--- config.mk ---
export PLATFORM = asap7
export DESIGN_NAME = sram_march_bist_flat
export DESIGN_NICKNAME = d
export VERILOG_FILES = /design/src/rtl/sram_march_bist_if.sv /design/src/rtl/sram_march_bist.sv /design/src/flat_wrapper.sv
export SDC_FILE = /design/constraint.sdc
export NUM_CORES = 1
export LEC_CHECK = 0
export BUFFER_PORTS_ARGS = -buffer_cell BUFx2_ASAP7_75t_R
export CELL_PAD_IN_SITES_DETAIL_PLACEMENT = 2
export CELL_PAD_IN_SITES_GLOBAL_PLACEMENT = 2
export CORE_ASPECT_RATIO = 0.8
export CORE_UTILIZATION = 41
export CORNER = BC
export DETAILED_ROUTE_END_ITERATION = 8
export HOLD_SLACK_MARGIN = 12.0
export PLACE_DENSITY_LB_ADDON = 0.05
export SLEW_MARGIN = 20
export SYNTH_ARGS = -nofsm -noshare
export SYNTH_HDL_FRONTEND = slang
export SYNTH_SLANG_ARGS = --single-unit
--- constraint.sdc ---
# times in ps, capacitances in fF
create_clock -name clk0 -period 510 [get_ports clk0]
set_clock_uncertainty 5 [all_clocks]
set_input_delay 102 -clock clk0 [delete_from_list [all_inputs] [get_ports clk0]]
set_output_delay 102 -clock clk0 [all_outputs]
set_load 5 [all_outputs]
--- src/rtl/sram_march_bist_if.sv ---
// sram_march_bist_if -- single-port (RW) SRAM macro port bundle.
//
// Signals:
//   csb0   active-low chip select      (BIST -> SRAM)
//   web0   active-low write enable     (BIST -> SRAM)
//   addr0  word address                (BIST -> SRAM)
//   din0   write data                  (BIST -> SRAM)
//   dout0  read data                   (SRAM -> BIST)
//
// Modports:
//   master  BIST controller side
//   slave   SRAM macro side
interface sram_march_bist_if #(
    parameter int DATA_WIDTH = 2,
    parameter int ADDR_WIDTH = 4
) ();
    logic                  csb0;
    logic                  web0;
    logic [ADDR_WIDTH-1:0] addr0;
    logic [DATA_WIDTH-1:0] din0;
    logic [DATA_WIDTH-1:0] dout0;

    modport master (
        output csb0,
        output web0,
        output addr0,
        output din0,
        input  dout0
    );

    modport slave (
        input  csb0,
        input  web0,
        input  addr0,
        input  din0,
        output dout0
    );
endinterface

--- src/rtl/sram_march_bist.sv ---
// sram_march_bist -- March C- built-in self-test controller for one
// single-port SRAM macro port. One memory operation per cycle, 10N ops
// per background, reads compared two edges after presentation.
//
// Ports:
//   clk0             clock, shared with the SRAM port
//   rst0             synchronous active-high reset
//   start            begin a test (ignored while busy)
//   busy             test in progress
//   done             test finished; held until next start or reset
//   pass             valid with done; 1 = no mismatches
//   fail_count       saturating mismatch count
//   first_fail_addr  address of the first mismatch
//   first_fail_elem  March element (0-5) of the first mismatch
//   sram             SRAM port (csb0/web0/addr0/din0 out, dout0 in)
//
// Optional build macro:
//   SRAM_BIST_CHECKERBOARD_EN  repeat the 10N sequence with a checkerboard
//                              background (01.. pattern, inverted on odd
//                              addresses) after the solid pass.
module sram_march_bist #(
    parameter int DATA_WIDTH     = 2,
    parameter int ADDR_WIDTH     = 4,
    parameter int FAIL_CNT_WIDTH = 8
) (
    input  logic                      clk0,
    input  logic                      rst0,
    input  logic                      start,
    output logic                      busy,
    output logic                      done,
    output logic                      pass,
    output logic [FAIL_CNT_WIDTH-1:0] fail_count,
    output logic [ADDR_WIDTH-1:0]     first_fail_addr,
    output logic [2:0]                first_fail_elem,
    sram_march_bist_if.master         sram
);
    typedef enum logic [1:0] {IDLE, RUN, FLUSH, DONE} state_t;

    localparam logic [ADDR_WIDTH-1:0]     ADDR_MAX = '1;
    localparam logic [ADDR_WIDTH-1:0]     ADDR_ONE = 1;
    localparam logic [FAIL_CNT_WIDTH-1:0] FAIL_ONE = 1;

    state_t state;

    // Sequencer position: the op that will be presented at the next edge.
    logic [2:0]            elem;
    logic                  step;
    logic [ADDR_WIDTH-1:0] addr;
    logic                  cb;
    logic                  flush_cnt;

    // Two-stage compare pipeline aligned to the SRAM read latency.
    logic                  p1_valid, p2_valid;
    logic [DATA_WIDTH-1:0] p1_exp, p2_exp;
    logic [ADDR_WIDTH-1:0] p1_addr, p2_addr;
    logic [2:0]            p1_elem, p2_elem;

    // Decoded current op and next sequencer position.
    logic                  op_read, op_inv, op_last;
    logic [DATA_WIDTH-1:0] bg, op_data;
    logic [2:0]            nx_elem;
    logic                  nx_step;
    logic [ADDR_WIDTH-1:0] nx_addr;
    logic                  nx_cb;

    always_comb begin
        bg = '0;
`ifdef SRAM_BIST_CHECKERBOARD_EN
        if (cb) begin
            for (int unsigned i = 0; i < DATA_WIDTH; i++) begin
                bg[i] = (i[0] == addr[0]);
            end
        end
`endif
        // E0: w0 | E1,E3: r0 w1 | E2,E4: r1 w0 | E5: r0
        op_read = 1'b0;
        op_inv  = 1'b0;
        case (elem)
            3'd0: begin
                op_read = 1'b0;
                op_inv  = 1'b0;
            end
            3'd1, 3'd3: begin
                op_read = ~step;
                op_inv  = step;
            end
            3'd2, 3'd4: begin
                op_read = ~step;
                op_inv  = ~step;
            end
            default: begin
                op_read = 1'b1;
                op_inv  = 1'b0;
            end
        endcase
        op_data = op_inv ? ~bg : bg;

        nx_elem = elem;
        nx_step = step;
        nx_addr = addr;
        nx_cb   = cb;
        op_last = 1'b0;
        if ((elem >= 3'd1) && (elem <= 3'd4) && !step) begin
            nx_step = 1'b1;
        end else begin
            nx_step = 1'b0;
            if ((elem == 3'd3) || (elem == 3'd4)) begin
                if (addr != '0) begin
                    nx_addr = addr - ADDR_ONE;
                end else begin
                    nx_elem = elem + 3'd1;
                    nx_addr = (elem == 3'd3) ? ADDR_MAX : '0;
                end
            end else if (addr != ADDR_MAX) begin
                nx_addr = addr + ADDR_ONE;
            end else if (elem == 3'd5) begin
                nx_elem = 3'd0;
                nx_addr = '0;
`ifdef SRAM_BIST_CHECKERBOARD_EN
                nx_cb   = 1'b1;
                op_last = cb;
`else
                op_last = 1'b1;
`endif
            end else begin
                nx_elem = elem + 3'd1;
                // E2 (up) is followed by the first down sweep.
                nx_addr = (elem == 3'd2) ? ADDR_MAX : '0;
            end
        end
    end

    logic                      mismatch;
    logic [FAIL_CNT_WIDTH-1:0] fail_next;
    logic                      present;

    always_comb begin
        mismatch  = p2_valid && (sram.dout0 != p2_exp);
        fail_next = fail_count;
        if (mismatch && (fail_count != '1)) begin
            fail_next = fail_count + FAIL_ONE;
        end
        present = (state == RUN) ||
                  (((state == IDLE) || (state == DONE)) && start);
    end

    always_ff @(posedge clk0) begin
        if (rst0) begin
            state           <= IDLE;
            busy            <= 1'b0;
            done            <= 1'b0;
            pass            <= 1'b0;
            fail_count      <= '0;
            first_fail_addr <= '0;
            first_fail_elem <= '0;
            sram.csb0       <= 1'b1;
            sram.web0       <= 1'b1;
            sram.addr0      <= '0;
            sram.din0       <= '0;
            elem            <= '0;
            step            <= 1'b0;
            addr            <= '0;
            cb              <= 1'b0;
            flush_cnt       <= 1'b0;
            p1_valid        <= 1'b0;
            p2_valid        <= 1'b0;
            p1_exp          <= '0;
            p2_exp          <= '0;
            p1_addr         <= '0;
            p2_addr         <= '0;
            p1_elem         <= '0;
            p2_elem         <= '0;
        end else begin
            // Compare stage runs in every state so reads drain during FLUSH.
            p2_valid   <= p1_valid;
            p2_exp     <= p1_exp;
            p2_addr    <= p1_addr;
            p2_elem    <= p1_elem;
            fail_count <= fail_next;
            if (mismatch && (fail_count == '0)) begin
                first_fail_addr <= p2_addr;
                first_fail_elem <= p2_elem;
            end

            p1_valid <= 1'b0;
            if (present) begin
                sram.csb0  <= 1'b0;
                sram.web0  <= op_read;
                sram.addr0 <= addr;
                sram.din0  <= op_data;
                p1_valid   <= op_read;
                p1_exp     <= op_data;
                p1_addr    <= addr;
                p1_elem    <= elem;
                if (op_last) begin
                    elem <= '0;
                    step <= 1'b0;
                    addr <= '0;
                    cb   <= 1'b0;
                end else begin
                    elem <= nx_elem;
                    step <= nx_step;
                    addr <= nx_addr;
                    cb   <= nx_cb;
                end
            end else begin
                sram.csb0  <= 1'b1;
                sram.web0  <= 1'b1;
                sram.addr0 <= '0;
                sram.din0  <= '0;
            end

            case (state)
                IDLE, DONE: begin
                    if (start) begin
                        state           <= RUN;
                        busy            <= 1'b1;
                        done            <= 1'b0;
                        pass            <= 1'b0;
                        fail_count      <= '0;
                        first_fail_addr <= '0;
                        first_fail_elem <= '0;
                        flush_cnt       <= 1'b0;
                    end
                end
                RUN: begin
                    if (op_last) begin
                        state <= FLUSH;
                    end
                end
                FLUSH: begin
                    // Second FLUSH edge is the compare of the final read.
                    flush_cnt <= 1'b1;
                    if (flush_cnt) begin
                        state <= DONE;
                        busy  <= 1'b0;
                        done  <= 1'b1;
                        pass  <= (fail_next == '0);
                    end
                end
                default: state <= IDLE;
            endcase
        end
    end
endmodule

--- src/flat_wrapper.sv ---
// flat-port wrapper written by rule: the top's interface ports become plain ports
module sram_march_bist_flat 
#(
    parameter int DATA_WIDTH     = 2,
    parameter int ADDR_WIDTH     = 4,
    parameter int FAIL_CNT_WIDTH = 8
)
  (clk0, rst0, start, busy, done, pass, fail_count, first_fail_addr, first_fail_elem, sram_csb0, sram_web0, sram_addr0, sram_din0, sram_dout0);
  sram_march_bist_if #(.DATA_WIDTH(DATA_WIDTH), .ADDR_WIDTH(ADDR_WIDTH)) sram_i ();
  input  logic clk0;
  input  logic rst0;
  input  logic start;
  output logic busy;
  output logic done;
  output logic pass;
  output logic [FAIL_CNT_WIDTH-1:0] fail_count;
  output logic [ADDR_WIDTH-1:0] first_fail_addr;
  output logic [2:0] first_fail_elem;
  output wire logic [$bits(sram_i.csb0)-1:0] sram_csb0;
  output wire logic [$bits(sram_i.web0)-1:0] sram_web0;
  output wire logic [$bits(sram_i.addr0)-1:0] sram_addr0;
  output wire logic [$bits(sram_i.din0)-1:0] sram_din0;
  input wire logic [$bits(sram_i.dout0)-1:0] sram_dout0;
  assign sram_csb0 = sram_i.csb0;
  assign sram_web0 = sram_i.web0;
  assign sram_addr0 = sram_i.addr0;
  assign sram_din0 = sram_i.din0;
  assign sram_i.dout0 = sram_dout0;
  sram_march_bist #(.DATA_WIDTH(DATA_WIDTH), .ADDR_WIDTH(ADDR_WIDTH), .FAIL_CNT_WIDTH(FAIL_CNT_WIDTH)) u_core (.clk0(clk0), .rst0(rst0), .start(start), .busy(busy), .done(done), .pass(pass), .fail_count(fail_count), .first_fail_addr(first_fail_addr), .first_fail_elem(first_fail_elem), .sram(sram_i));
endmodule
--- asap7_excerpts/config.mk ---
# From asap7/config.mk (excerpt)
# The design's config.mk overrides what is set with ?=.
export DONT_USE_CELLS          = *x1p*_ASAP7* *xp*_ASAP7*
export DONT_USE_CELLS          += SDF* ICG*
export IO_PLACER_H             ?= M4
export IO_PLACER_V             ?= M5
export MIN_ROUTING_LAYER       ?= M2
export MIN_CLK_ROUTING_LAYER   ?= M4
export MAX_ROUTING_LAYER       ?= M7
--- asap7_excerpts/tech.lef ---
# From asap7/lef/asap7_tech_1x_201209.lef (excerpt)
LAYER M2
  TYPE ROUTING ;
  DIRECTION HORIZONTAL ;
  WIDTH 0.018 ;
  PITCH 0.045 0.036 ;
END M2
LAYER M3
  TYPE ROUTING ;
  DIRECTION VERTICAL ;
  PITCH 0.036 ;
  WIDTH 0.018 ;
END M3
LAYER M4
  TYPE ROUTING ;
  DIRECTION HORIZONTAL ;
  PITCH 0.048 ;
  WIDTH 0.024 ;
END M4
LAYER M5
  TYPE ROUTING ;
  DIRECTION VERTICAL ;
  PITCH 0.048 ;
  WIDTH 0.024 ;
END M5
LAYER M6
  TYPE ROUTING ;
  DIRECTION HORIZONTAL ;
  PITCH 0.064 ;
  WIDTH 0.032 ;
END M6
LAYER M7
  TYPE ROUTING ;
  DIRECTION VERTICAL ;
  PITCH 0.064 ;
  WIDTH 0.032 ;
  TYPE ROUTING ;
  DIRECTION VERTICAL ;
END M7
# From asap7/lef/asap7sc7p5t_28_R_1x_220121a.lef (excerpt)
SITE asap7sc7p5t
  CLASS CORE ;
  SIZE 0.054 BY 0.270 ;
END asap7sc7p5t
--- asap7_excerpts/setRC.tcl ---
# From asap7/setRC.tcl (excerpt)
# kohm/um and fF/um, for estimates until the routed wires are extracted.
set_layer_rc -layer M2 -resistance 4.62311E-02 -capacitance 1.84542E-01
set_layer_rc -layer M3 -resistance 3.63251E-02 -capacitance 1.53955E-01
set_layer_rc -layer M4 -resistance 2.03083E-02 -capacitance 1.89434E-01
set_layer_rc -layer M5 -resistance 1.93005E-02 -capacitance 1.71593E-01
set_layer_rc -layer M6 -resistance 1.18619E-02 -capacitance 1.76146E-01
set_layer_rc -layer M7 -resistance 1.25311E-02 -capacitance 1.47030E-01
set_wire_rc -signal -resistance 3.23151E-02 -capacitance 1.73323E-01
set_wire_rc -clock -resistance 5.13971E-02 -capacitance 1.44549E-01
--- asap7_excerpts/cells.lib ---
/* Parts of the Liberty data used for synthesis and timing (excerpt, values as in the source). It
   holds, for a selection of cell families, the type with the most instances after synthesis (run
   1). It also covers part of the worst setup path after layout (run 1). Delay tables are given for
   some arcs of that path, cut to the rows and columns near its slews and loads. The other tables
   are samples, cut to their first index points. All files have the units and conditions of the
   first. Everything else is left out. */
/* asap7/lib/NLDM/asap7sc7p5t_INVBUF_RVT_FF_nldm_220122.lib.gz */
library (asap7sc7p5t_INVBUF_RVT_FF_nldm_211120) {
  delay_model : table_lookup;
  capacitive_load_unit (1,ff);
  leakage_power_unit : "1pW";
  time_unit : "1ps";
  voltage_unit : "1V";
  nom_temperature : 0;
  nom_voltage : 0.77;
  operating_conditions (PVT_0P77V_0C) {
    process : 1;
    temperature : 0;
    voltage : 0.77;
  }
  lu_table_template (delay_template_7x7_x1) {
    variable_1 : input_net_transition;
    variable_2 : total_output_net_capacitance;
  }
  cell (BUFx2_ASAP7_75t_R) {
    area : 0.0729;
    pin (Y) {
      direction : output;
      function : "A";
      timing () {
        related_pin : "A";
        timing_sense : positive_unate;
        timing_type : combinational;
        cell_rise (delay_template_7x7_x1) {
          index_1 ("20, 40");
          index_2 ("1.44, 2.88, 5.76");
          values ( \
            "17.1077, 19.4002, 23.4934", \
            "20.8177, 23.184, 27.2907" \
          );
        }
      }
    }
    pin (A) {
      direction : input;
      capacitance : 0.577042;
    }
  }
  cell (INVx1_ASAP7_75t_R) {
    area : 0.04374;
    leakage_power () {
      value : 32.6162;
    }
    pin (Y) {
      direction : output;
      function : "!A";
      timing () {
        related_pin : "A";
        timing_sense : negative_unate;
        timing_type : combinational;
        cell_rise (delay_template_7x7_x1) {
          index_1 ("40, 80");
          index_2 ("1.44, 2.88");
          values ( \
            "15.3862, 21.4407", \
            "20.7902, 28.861" \
          );
        }
      }
    }
    pin (A) {
      direction : input;
      capacitance : 0.683716;
    }
  }
}
/* asap7/lib/NLDM/asap7sc7p5t_SIMPLE_RVT_FF_nldm_211120.lib.gz */
library (asap7sc7p5t_SIMPLE_RVT_FF_nldm_250407) {
  cell (NAND2x1_ASAP7_75t_R) {
    area : 0.08748;
    cell_leakage_power : 73.0228;
    leakage_power () {
      value : 73.0228;
    }
    pin (Y) {
      direction : output;
      function : "(!A) + (!B)";
    }
    pin (A) {
      direction : input;
      capacitance : 1.07898;
    }
    pin (B) {
      direction : input;
      capacitance : 1.08055;
    }
  }
  cell (NOR2x1_ASAP7_75t_R) {
    area : 0.08748;
    cell_leakage_power : 45.8729;
    leakage_power () {
      value : 45.8729;
    }
    pin (Y) {
      direction : output;
      function : "(!A * !B)";
    }
    pin (A) {
      direction : input;
      capacitance : 1.08944;
    }
    pin (B) {
      direction : input;
      capacitance : 1.10419;
    }
  }
}
/* asap7/lib/NLDM/asap7sc7p5t_SEQ_RVT_FF_nldm_220123.lib */
library (asap7sc7p5t_SEQ_RVT_FF_nldm_220123) {
  lu_table_template (delay_template_7x7) {
    variable_1 : input_net_transition;
    variable_2 : total_output_net_capacitance;
  }
  power_lut_template (passive_power_template_7x1) {
    variable_1 : input_transition_time;
  }
  cell (DFFHQNx1_ASAP7_75t_R) {
    area : 0.2916;
    leakage_power () {
      value : 150.698;
    }
    pin (QN) {
      direction : output;
      function : "IQN";
      timing () {
        related_pin : "CLK";
        timing_sense : non_unate;
        timing_type : rising_edge;
        cell_fall (delay_template_7x7) {
          index_1 ("20, 40, 80");
          index_2 ("5.76, 11.52, 23.04");
          values ( \
            "54.6668, 69.46, 96.7046", \
            "58.5865, 73.3693, 100.627", \
            "63.7651, 78.5317, 105.809" \
          );
        }
      }
    }
    pin (CLK) {
      direction : input;
      capacitance : 0.52201;
      internal_power () {
        when : "(!D * !QN)";
        fall_power (passive_power_template_7x1) {
          index_1 ("5, 10, 20");
          values ( \
            "0.729938, 0.724046, 0.718802" \
          );
        }
      }
    }
    pin (D) {
      direction : input;
      capacitance : 0.62135;
    }
    ff (IQN,IQNN) {
      clocked_on : "CLK";
      next_state : "!D";
    }
  }
}
# == Yosys cells after proc, flatten, opt, wreduce, memory -nomap -nowiden ==
# Cells that the tools add are included.
# totals
ff_bits,57
latch_bits,0
ramBits,0
mem_bits_ro,0
inputBits,5
output_inout_bits,26
word_cells,120
mem_count,0
# classes
addsub,4
mul,0
div,0
magnitude_cmp,2
eq_ne,17
shifts,0
muxes,46
n_bitwise,2
n_reduce_logical,26
# ops
operator,count
$mux W4,11
$mux W3,9
$mux W8,3
$logic_not A8 Y1,2
$mux W1,12
$pmux W1 S2,6
$add A8 B1 Y8 const B,1
$mux W2,4
$ne A8 B8 Y1 const B,1
$reduce_or A2 Y1,4
$eq A3 B2 Y1 const B,2
$eq A3 B3 Y1 const B,2
$logic_and A1 B1 Y1,6
$ne A2 B1 Y1 const B,3
$pmux W2 S3,1
$reduce_and A3 Y1,2
$add A4 B1 Y4 const B,1
$eq A2 B2 Y1 const B,2
$ne A4 B4 Y1 const B,1
$reduce_and A2 Y1,2
$reduce_and A4 Y1,1
$reduce_bool A4 Y1,1
$reduce_or A4 Y1,1
$sub A4 B1 Y4 const B,1
other kinds (15),18

# == Logic depth before layout (Yosys ltp) ==
# Gate-level depths: netlist (run 1).
# depth
depth_word,7
ltp_mapped,8
ltp_nobuf,6

# == Least setup slack after synthesis (run 1) ==
# Ideal clock, no wire load.
# synth_timing
path_type,input to register
from,input port start
to,register u_core.elem[1]
setup_time_ps,14.5
arrival_ps,229.0
required_ps,490.5
path_slack_ps,261.5
path_stages,7
path_buffers,1
cell_sequence,BUFx3 -> INVx2 -> MAJx2 -> AOI21x1 -> OAI21x1 -> OR4x1 -> AOI21x1
# synth_via
elab_chain_len,3
# synth_lines
element,line,text
"start, declared",flat_wrapper.sv:12,input logic start;
$logic_and A1 B1 Y1,sram_march_bist.sv:144,(((state == IDLE) || (state == DONE)) && start);
$logic_or A1 B1 Y1,sram_march_bist.sv:143,present = (state == RUN) ||
$reduce_and A4 Y1 (no line),--,
"end signal, assigned",sram_march_bist.sv:201,elem <= nx_elem;
"end, declared",sram_march_bist.sv:46,logic [2:0] elem;
# Every way passes these cells.
# A chain may end at the register's enable or synchronous reset.

# == Final worst setup path (run 1) ==
# layout_timing
from,register u_core.fail_count[4]
to,output port fail_count[4]
# layout_lines
element,line,text
"start, declared",sram_march_bist.sv:32,"output logic [FAIL_CNT_WIDTH-1:0] fail_count,"
"start signal, assigned",sram_march_bist.sv:179,fail_count <= fail_next;
"end, declared",flat_wrapper.sv:16,output logic [FAIL_CNT_WIDTH-1:0] fail_count;
# No word-level cell between the ends.

# == Use of the excerpt's cells after synthesis (run 1) ==
# synth_cell_usage
cell,count,total_area_um2
DFFHQNx1,54,15.746
INVx1,40,1.750
NAND2x1,24,2.100
NOR2x1,19,1.662
BUFx2,7,0.510
other types (33),138,15.032
total,282,36.800

# == Worst setup path after layout (run 1), arc by arc ==
# Extracted parasitics: loads include the wires, and delays are computed at the effective capacitance, not at the whole load.
# layout_path_start
path_type,register to output
launch_clock_arrival_ps,42.5
# layout_path_arcs
cell,arc,edges,input_wire_delay_ps,input_slew_ps,output_load_fF,arc_delay_ps
DFFHQNx1,CLK -> QN,rise -> fall,0.0,35.8,6.19,58.5
INVx1,A -> Y,fall -> rise,0.9,41.7,1.65,16.5
BUFx2,A -> Y,rise -> rise,0.1,20.2,5.10,22.4
# layout_path_end
arrival_ps,141.3
required_ps,403.0
path_slack_ps,261.7

==> flow_summary.json, run 1 <==
{
  "dieArea_sq_um": 131.9,
  "r2r_end": "u_core.elem[1]",
  "numClockSinks": 54,
  "synth-seq-area-share_pct": 42.79,
  "r2r_slack_ps": 277,
  "reg2reg_depth": 6,
  "antenna_cells": 0,
  "drv_slew": 0,
  "rr_startpoint": "u_core.elem[0]",
  "ant_nets": 0,
  "drcViolationCount": 0,
  "critical_path.max_fanout": 7,
  "leakagePower_nw": 25.44,
  "rsz0062_at_grt": "false",
  "place.gp.congestion": 0.5353,
  "area_growth_pct": 9.192,
  "wl_m2_microns": 319,
  "drtIter0Drc": 71,
  "firstDrtPassIters": 2,
  "synth.avg_cell_area_sq_um": 0.1305,
  "drive_above_1_share_pct": 29.93,
  "root_buffer": "BUFx2",
  "grt-ovfl-total": 0,
  "synth_nets": 287,
  "crit_chain": "INVx1, BUFx2",
  "syn_inst": 282,
  "synth_top_area_share_pct": 42.79,
  "ir_drop_mv": 2.339,
  "seqCellArea_sq_um": 15.75,
  "dr_wl_m4_microns": 45,
  "vias_per_cell": 6.563,
  "syn-cell-area_sq_um": 36.80,
  "place_hpwl_microns": 509.6,
  "postCtsSetupRepairBufs": 0,
  "multi_input_area_sq_um": 17.28,
  "via_count": 2402,
  "fin_crit_ps": 248.3,
  "fp.dieW_microns": 12.59,
  "grt_pass1_vias": 2258,
  "hold_viol": 0,
  "htreeDepth": 2,
  "p_per_area_nw_per_um2": 7168,
  "grt_pass1_wl_microns": 1079,
  "nFillCells": 559,
  "final_nets": 308,
  "slowest_delay_ps": 59,
  "hold_class": "flip-flop to flip-flop",
  "initial_core_util_pct": 41.75,
  "synth_area_leaders": "DFFHQNx1, NAND2x1, INVx1",
  "period_share_pct": 48.68,
  "fmax_mhz": 4028,
  "synth.distinct_cells": 38,
  "yosysMostFrequentCell": "DFFHQNx1",
  "cp_data_required_time_ps": 403,
  "crit_type": "flip-flop to primary output",
  "tightest_slew_ps": 83.70,
  "fin_setup_tns_ps": 0,
  "ctsLongestPathBuffers": 2,
  "cpMaxStageDelayCell": "DFFHQNx1",
  "setup_viol": 0,
  "status": "finished, final reports clean",
  "grtUsageTotal_pct": 6.300,
  "synth_common_cells": "DFFHQNx1, INVx1, NAND2x1, NOR2x1, AO21x1",
  "portBuffers": 30,
  "cts_made_buffers": 5,
  "worstHoldPathCells": 1,
  "slew_headroom_pct": 73.84,
  "detail_route.wl_per_cell_microns": 1.831,
  "holdCritStartpoint": "u_core.p1_valid",
  "io_pins": 31,
  "cp-start-kind": "flip-flop",
  "arrival_ps": 141,
  "fp.dieH_microns": 10.47,
  "maxCapViolCount": 0,
  "clk_pin_slew_worst_paths_ps": 37,
  "hold_path_end": "u_core.p2_valid",
  "ys_warn_count": 1,
  "synth_flop_cell": "DFFHQNx1",
  "yosys.area.top_type": "DFFHQNx1",
  "worst_setup_path_end_kind": "primary output",
  "grt_max_degree": 24,
  "hold_buffers": 0,
  "clk_latency_ps": 44,
  "cts_tree": "done",
  "holdWs_ps": 26.38,
  "core-area_sq_um": 88.14,
  "synth-seq-cells": 54,
  "m3_length_microns": 290,
  "wl_microns": 670,
  "async_flop_share_pct": 0,
  "post_cts_resized": 0,
  "rows": 31
}
[where the power goes]
part	switching, W	internal (W)	total (W)
logic	0.0000139	0.00000834	0.0000222
clock network	0.0000540	0.0000465	0.000101
registers	0.00000292	0.000162	0.000165
[cell usage in the layout, fill, tap and decap left out, types with 4 or more instances in the layout]
| master | Yosys | layout |
|---|---|---|
| OR4x1 | 6 | 6 |
| AOI21x1 | 7 | 7 |
| INVx2 | 4 | 4 |
| AO32x1 | 4 | 4 |
| OA211x2 | 12 | 12 |
| DFFHQNx1 | 54 | 54 |
| OR3x1 | 11 | 11 |
| AND4x1 | 4 | 4 |
| OA21x2 | 6 | 6 |
| AO21x1 | 18 | 18 |
| NOR2x1 | 19 | 19 |
| NAND2x1 | 24 | 24 |
| AND3x1 | 15 | 15 |
| XNOR2x2 | 5 | 5 |
| INVx1 | 40 | 40 |
| BUFx2 | 7 | 35 |
| AND2x2 | 8 | 8 |
[critical path: cells and delay by family, from the launching register on]
family	cells	cell delay [ps]
flip-flops	1	59
buffers and inverters	2	39
[logic make-up after synthesis]
kind of cell,after synthesis,share of synthesized area [%]
DFF,54,42.79
buffers and inverters,62,10.26
adders and majority gates,3,1.070
AOI/OAI and AO/OA,61,19.37
xor gates and xnor gates,6,2.615
and+or+nand+nor,96,23.89
[sequential cells by signal, indices dropped and copies added (netlist names), 2 cells and up]
| name | cells |
|---|---|
| u_core.p1_elem | 3 |
| u_core.sram.addr0 | 4 |
| u_core.state | 2 |
| u_core.p1_addr | 4 |
| u_core.addr | 4 |
| u_core.fail_count | 8 |
| u_core.first_fail_elem | 3 |
| u_core.elem | 3 |
| u_core.p2_elem | 3 |
| u_core.p2_addr | 4 |
| u_core.first_fail_addr | 4 |
[cell type report]
cell class              instances  share of cell area (%)
flip-flops and latches         54                   39.19
clock buffers                   7                   2.286
well taps                      62                   4.499
multi-input cells             166                   43.00
clock inverters                 1                  0.2903
inverters                      46                   5.298
repair buffers                 30                   5.443
[worst max path at each step]
| stage | startpoint | endpoint | cells after the start |
|---|---|---|---|
| 5_1_grt | u_core.fail_count[4] | fail_count[4] | 2 |
| 6_report | u_core.fail_count[4] | fail_count[4] | 2 |
| 4_1_cts | u_core.fail_count[4] | fail_count[4] | 2 |
| 2_1_floorplan | start | u_core.elem[1] | 7 |
| 3_5_place_dp | start | u_core.elem[0] | 7 |
| 3_3_place_gp | start | u_core.elem[0] | 7 |
[per-layer routing]
layer	track usage [%]	part of all wire, %	up-vias
M7	0	0	-
M6	0	0	0
M5	1.795	2.2	0
M4	2.164	6.7	19
M3	11.31	43	84
M2	15.55	48	1323
M1	-	-	976
[metrics by stage]
stage | cells | worst slack [ps] | cell area, sq um | utilization [%] | power [W]
global placement | 358 | 228.1 | 39.15 | 44.42 | 0.0001935
CTS | 366 | 258.4 | 40.18 | 45.59 | 0.0002905
floorplan | 282 | 261.5 | 36.80 | - | 0.0001916
detailed placement | 358 | 226.5 | 39.15 | 44.42 | 0.0001937
finish | 366 | 261.7 | 40.18 | 45.59 | 0.0002880
global route | 366 | 254.2 | 40.18 | 45.59 | 0.0002960
(Power assumes the default switching activity.)
==> inputs of run 2 (changes only) <==
--- a/config.mk
+++ b/config.mk
@@ -9,7 +9,7 @@
 export CELL_PAD_IN_SITES_DETAIL_PLACEMENT = 2
 export CELL_PAD_IN_SITES_GLOBAL_PLACEMENT = 2
 export CORE_ASPECT_RATIO = 0.8
-export CORE_UTILIZATION = 41
+export CORE_UTILIZATION = 38
 export CORNER = BC
 export DETAILED_ROUTE_END_ITERATION = 8
 export HOLD_SLACK_MARGIN = 12.0
==> constraint.sdc (replaced) <==
# times in ps, capacitances in fF
create_clock -name clk0 -period 260 [get_ports clk0]
set_clock_uncertainty 5 [all_clocks]
set_input_delay 52 -clock clk0 [delete_from_list [all_inputs] [get_ports clk0]]
set_output_delay 52 -clock clk0 [all_outputs]
set_load 5 [all_outputs]
==> run 2 against run 1 <==
Sequential cell count stayed put. Non-clock buffer count is 3 higher. Via count is 0.12% lower. Worst hold slack better by 1.4 ps. Worst setup slack worse by 220 ps. Largest cell class unchanged. Largest power group unchanged. Highest routed layer unchanged.
==> flow_summary.json, run 2 (synthesis results as in run 1) <==
{
  "crit_chain": "NAND2x1, XNOR2x2, AOI21x1, OAI21x1, OR4x1, AOI21x1",
  "fp.dieH_microns": 10.80,
  "nFillCells": 591,
  "area_growth_pct": 9.469,
  "wl_microns": 685,
  "regMostFlops": "u_core.fail_count",
  "firstDrtPassIters": 4,
  "cp-start-kind": "flip-flop",
  "final_common_cell": "DFFHQNx1",
  "reg2reg_depth": 6,
  "path_delay_family": "flip-flops",
  "antenna_cells": 0,
  "critPathMostFrequentCell": "AOI21x1",
  "htreeDepth": 2,
  "post_cts_resized": 0,
  "crit_type": "flip-flop to flip-flop",
  "io_pins": 31,
  "postLayoutCoreUtil_pct": 42.53,
  "pwr-share-comb_pct": 8.3,
  "drv_slew": 0,
  "rows": 32,
  "fin_crit_ps": 219.5,
  "grtUsageTotal_pct": 6.335,
  "p_int_w": 0.0003914,
  "drcViolationCount": 0,
  "layout_common_cells": "DFFHQNx1, INVx1, BUFx2, NAND2x1, NOR2x1",
  "final_nets": 311,
  "numClockSinks": 54,
  "grt_max_degree": 20,
  "grt_pass1_vias": 2346,
  "leakagePower_nw": 25.49,
  "cts_made_buffers": 5,
  "root_buffer": "BUFx4",
  "p_per_area_nw_per_um2": 13380,
  "period_share_pct": 84.41,
  "clk_pin_slew_worst_paths_ps": 24,
  "p_sw_w": 0.0001476,
  "fp.dieW_microns": 13.00,
  "initial_core_util_pct": 38.85,
  "hold_buffers": 0,
  "cp_num_cells": 6,
  "hold_class": "primary input to flip-flop",
  "hold_viol": 0,
  "rsz0062_at_grt": "false",
  "dieArea_sq_um": 140.4,
  "vias_per_cell": 6.466,
  "drtIter0Drc": 52,
  "grt-ovfl-total": 0,
  "pwr-share-seq_pct": 60.0,
  "cp_data_required_time_ps": 291,
  "worstHoldPathCells": 3,
  "slowest_delay_ps": 58,
  "status": "finished, final reports clean",
  "largest_reg_flops": 8,
  "maxCapViolCount": 0,
  "detail_route.wl_per_cell_microns": 1.846,
  "place_hpwl_microns": 530.3,
  "slew_headroom_pct": 77.02,
  "ctsLongestPathBuffers": 2,
  "clk_latency_ps": 46,
  "critical_path_buf_inv_count": 0,
  "cts_tree": "done",
  "ant_nets": 0,
  "ir_drop_mv": 5.204,
  "cpMaxStageDelayCell": "DFFHQNx1",
  "place.gp.congestion": 0.5162,
  "swShare_pct": 27.38,
  "portBuffers": 30,
  "core-area_sq_um": 94.71,
  "critical_path.max_fanout": 7,
  "grt_pass1_wl_microns": 1128,
  "setup_viol": 0,
  "fmax_mhz": 4556,
  "arrival_ps": 250,
  "fin_setup_tns_ps": 0,
  "worst_setup_path_end_kind": "flip-flop",
  "via_count": 2399,
  "power_frac_clock_pct": 31.7,
  "postCtsSetupRepairBufs": 0,
  "tightest_slew_ps": 73.53,
  "drive_above_1_share_pct": 30.62
}
[run 2: changes by cell type in the layout (fill, tap and decap cells not counted)]
cell | previous run | this run
BUFx24 | 1 | 0
BUFx3 | 0 | 3
BUFx4 | 0 | 5
INVx3 | 2 | 3
BUFx4f | 1 | 0
BUFx2 | 35 | 30
INVx6 | 1 | 2
[run 2: tightest hold or removal path: stages]
cell     delay (ps)
BUFx2            14
AO21x1           17
AOI21x1           7
[run 2: final timing paths]
kind	start	to	slack, ps
max	u_core.elem[1]	u_core.elem[1]	41
min	rst0	u_core.flush_cnt	28
max reg2reg	u_core.elem[1]	u_core.elem[1]	41
min reg2reg	u_core.p1_valid	u_core.p2_valid	28
[run 2: layout make-up]
| cell class | count | area [sq um] | area share, % |
|---|---|---|---|
| Sequential cell | 54 | 15.75 | 39.09 |
| Timing Repair Buffer | 33 | 2.449 | 6.080 |
| Inverter | 46 | 2.129 | 5.284 |
| Clock buffer | 5 | 0.5103 | 1.267 |
| Tap cell | 64 | 1.866 | 4.633 |
| Multi-Input combinational cell | 166 | 17.28 | 42.89 |
| Clock inverter | 3 | 0.3062 | 0.7600 |
[run 2: metal layers]
layer,GRT usage [%],up-vias,wire [microns]
M7,0,-,0
M6,0,0,0
M5,1.830,0,16
M4,1.812,22,40
M3,11.37,89,293
M2,16.02,1306,335
M1,-,982,-
[run 2: per-stage QoR]
step | std cells | hold WS, ps | instance area [sq um] | setup WS (ps) | power [W]
3_3_place_gp | 363 | 28.97 | 39.47 | 41.49 | 0.0003813
5_1_grt | 371 | 28.98 | 40.28 | 33.81 | 0.0005515
4_1_cts | 371 | 27.82 | 40.28 | 41.10 | 0.0005415
3_5_place_dp | 363 | 29.00 | 39.47 | 39.18 | 0.0003811
2_1_floorplan | 282 | 27.79 | 36.80 | 58.12 | 0.0003758
6_report | 371 | 27.76 | 40.28 | 40.53 | 0.0005390
[run 2: power groups by stage]
| stage | sequential [W] | clock [W] | combinational [W] |
|---|---|---|---|
| after floorplan | 0.000333 | 0 | 0.0000424 |
| after global placement | 0.000336 | 0 | 0.0000452 |
| after detailed placement | 0.000336 | 0 | 0.0000450 |
| after CTS | 0.000323 | 0.000173 | 0.0000451 |
| after global routing | 0.000324 | 0.000180 | 0.0000472 |
| final | 0.000323 | 0.000171 | 0.0000446 |
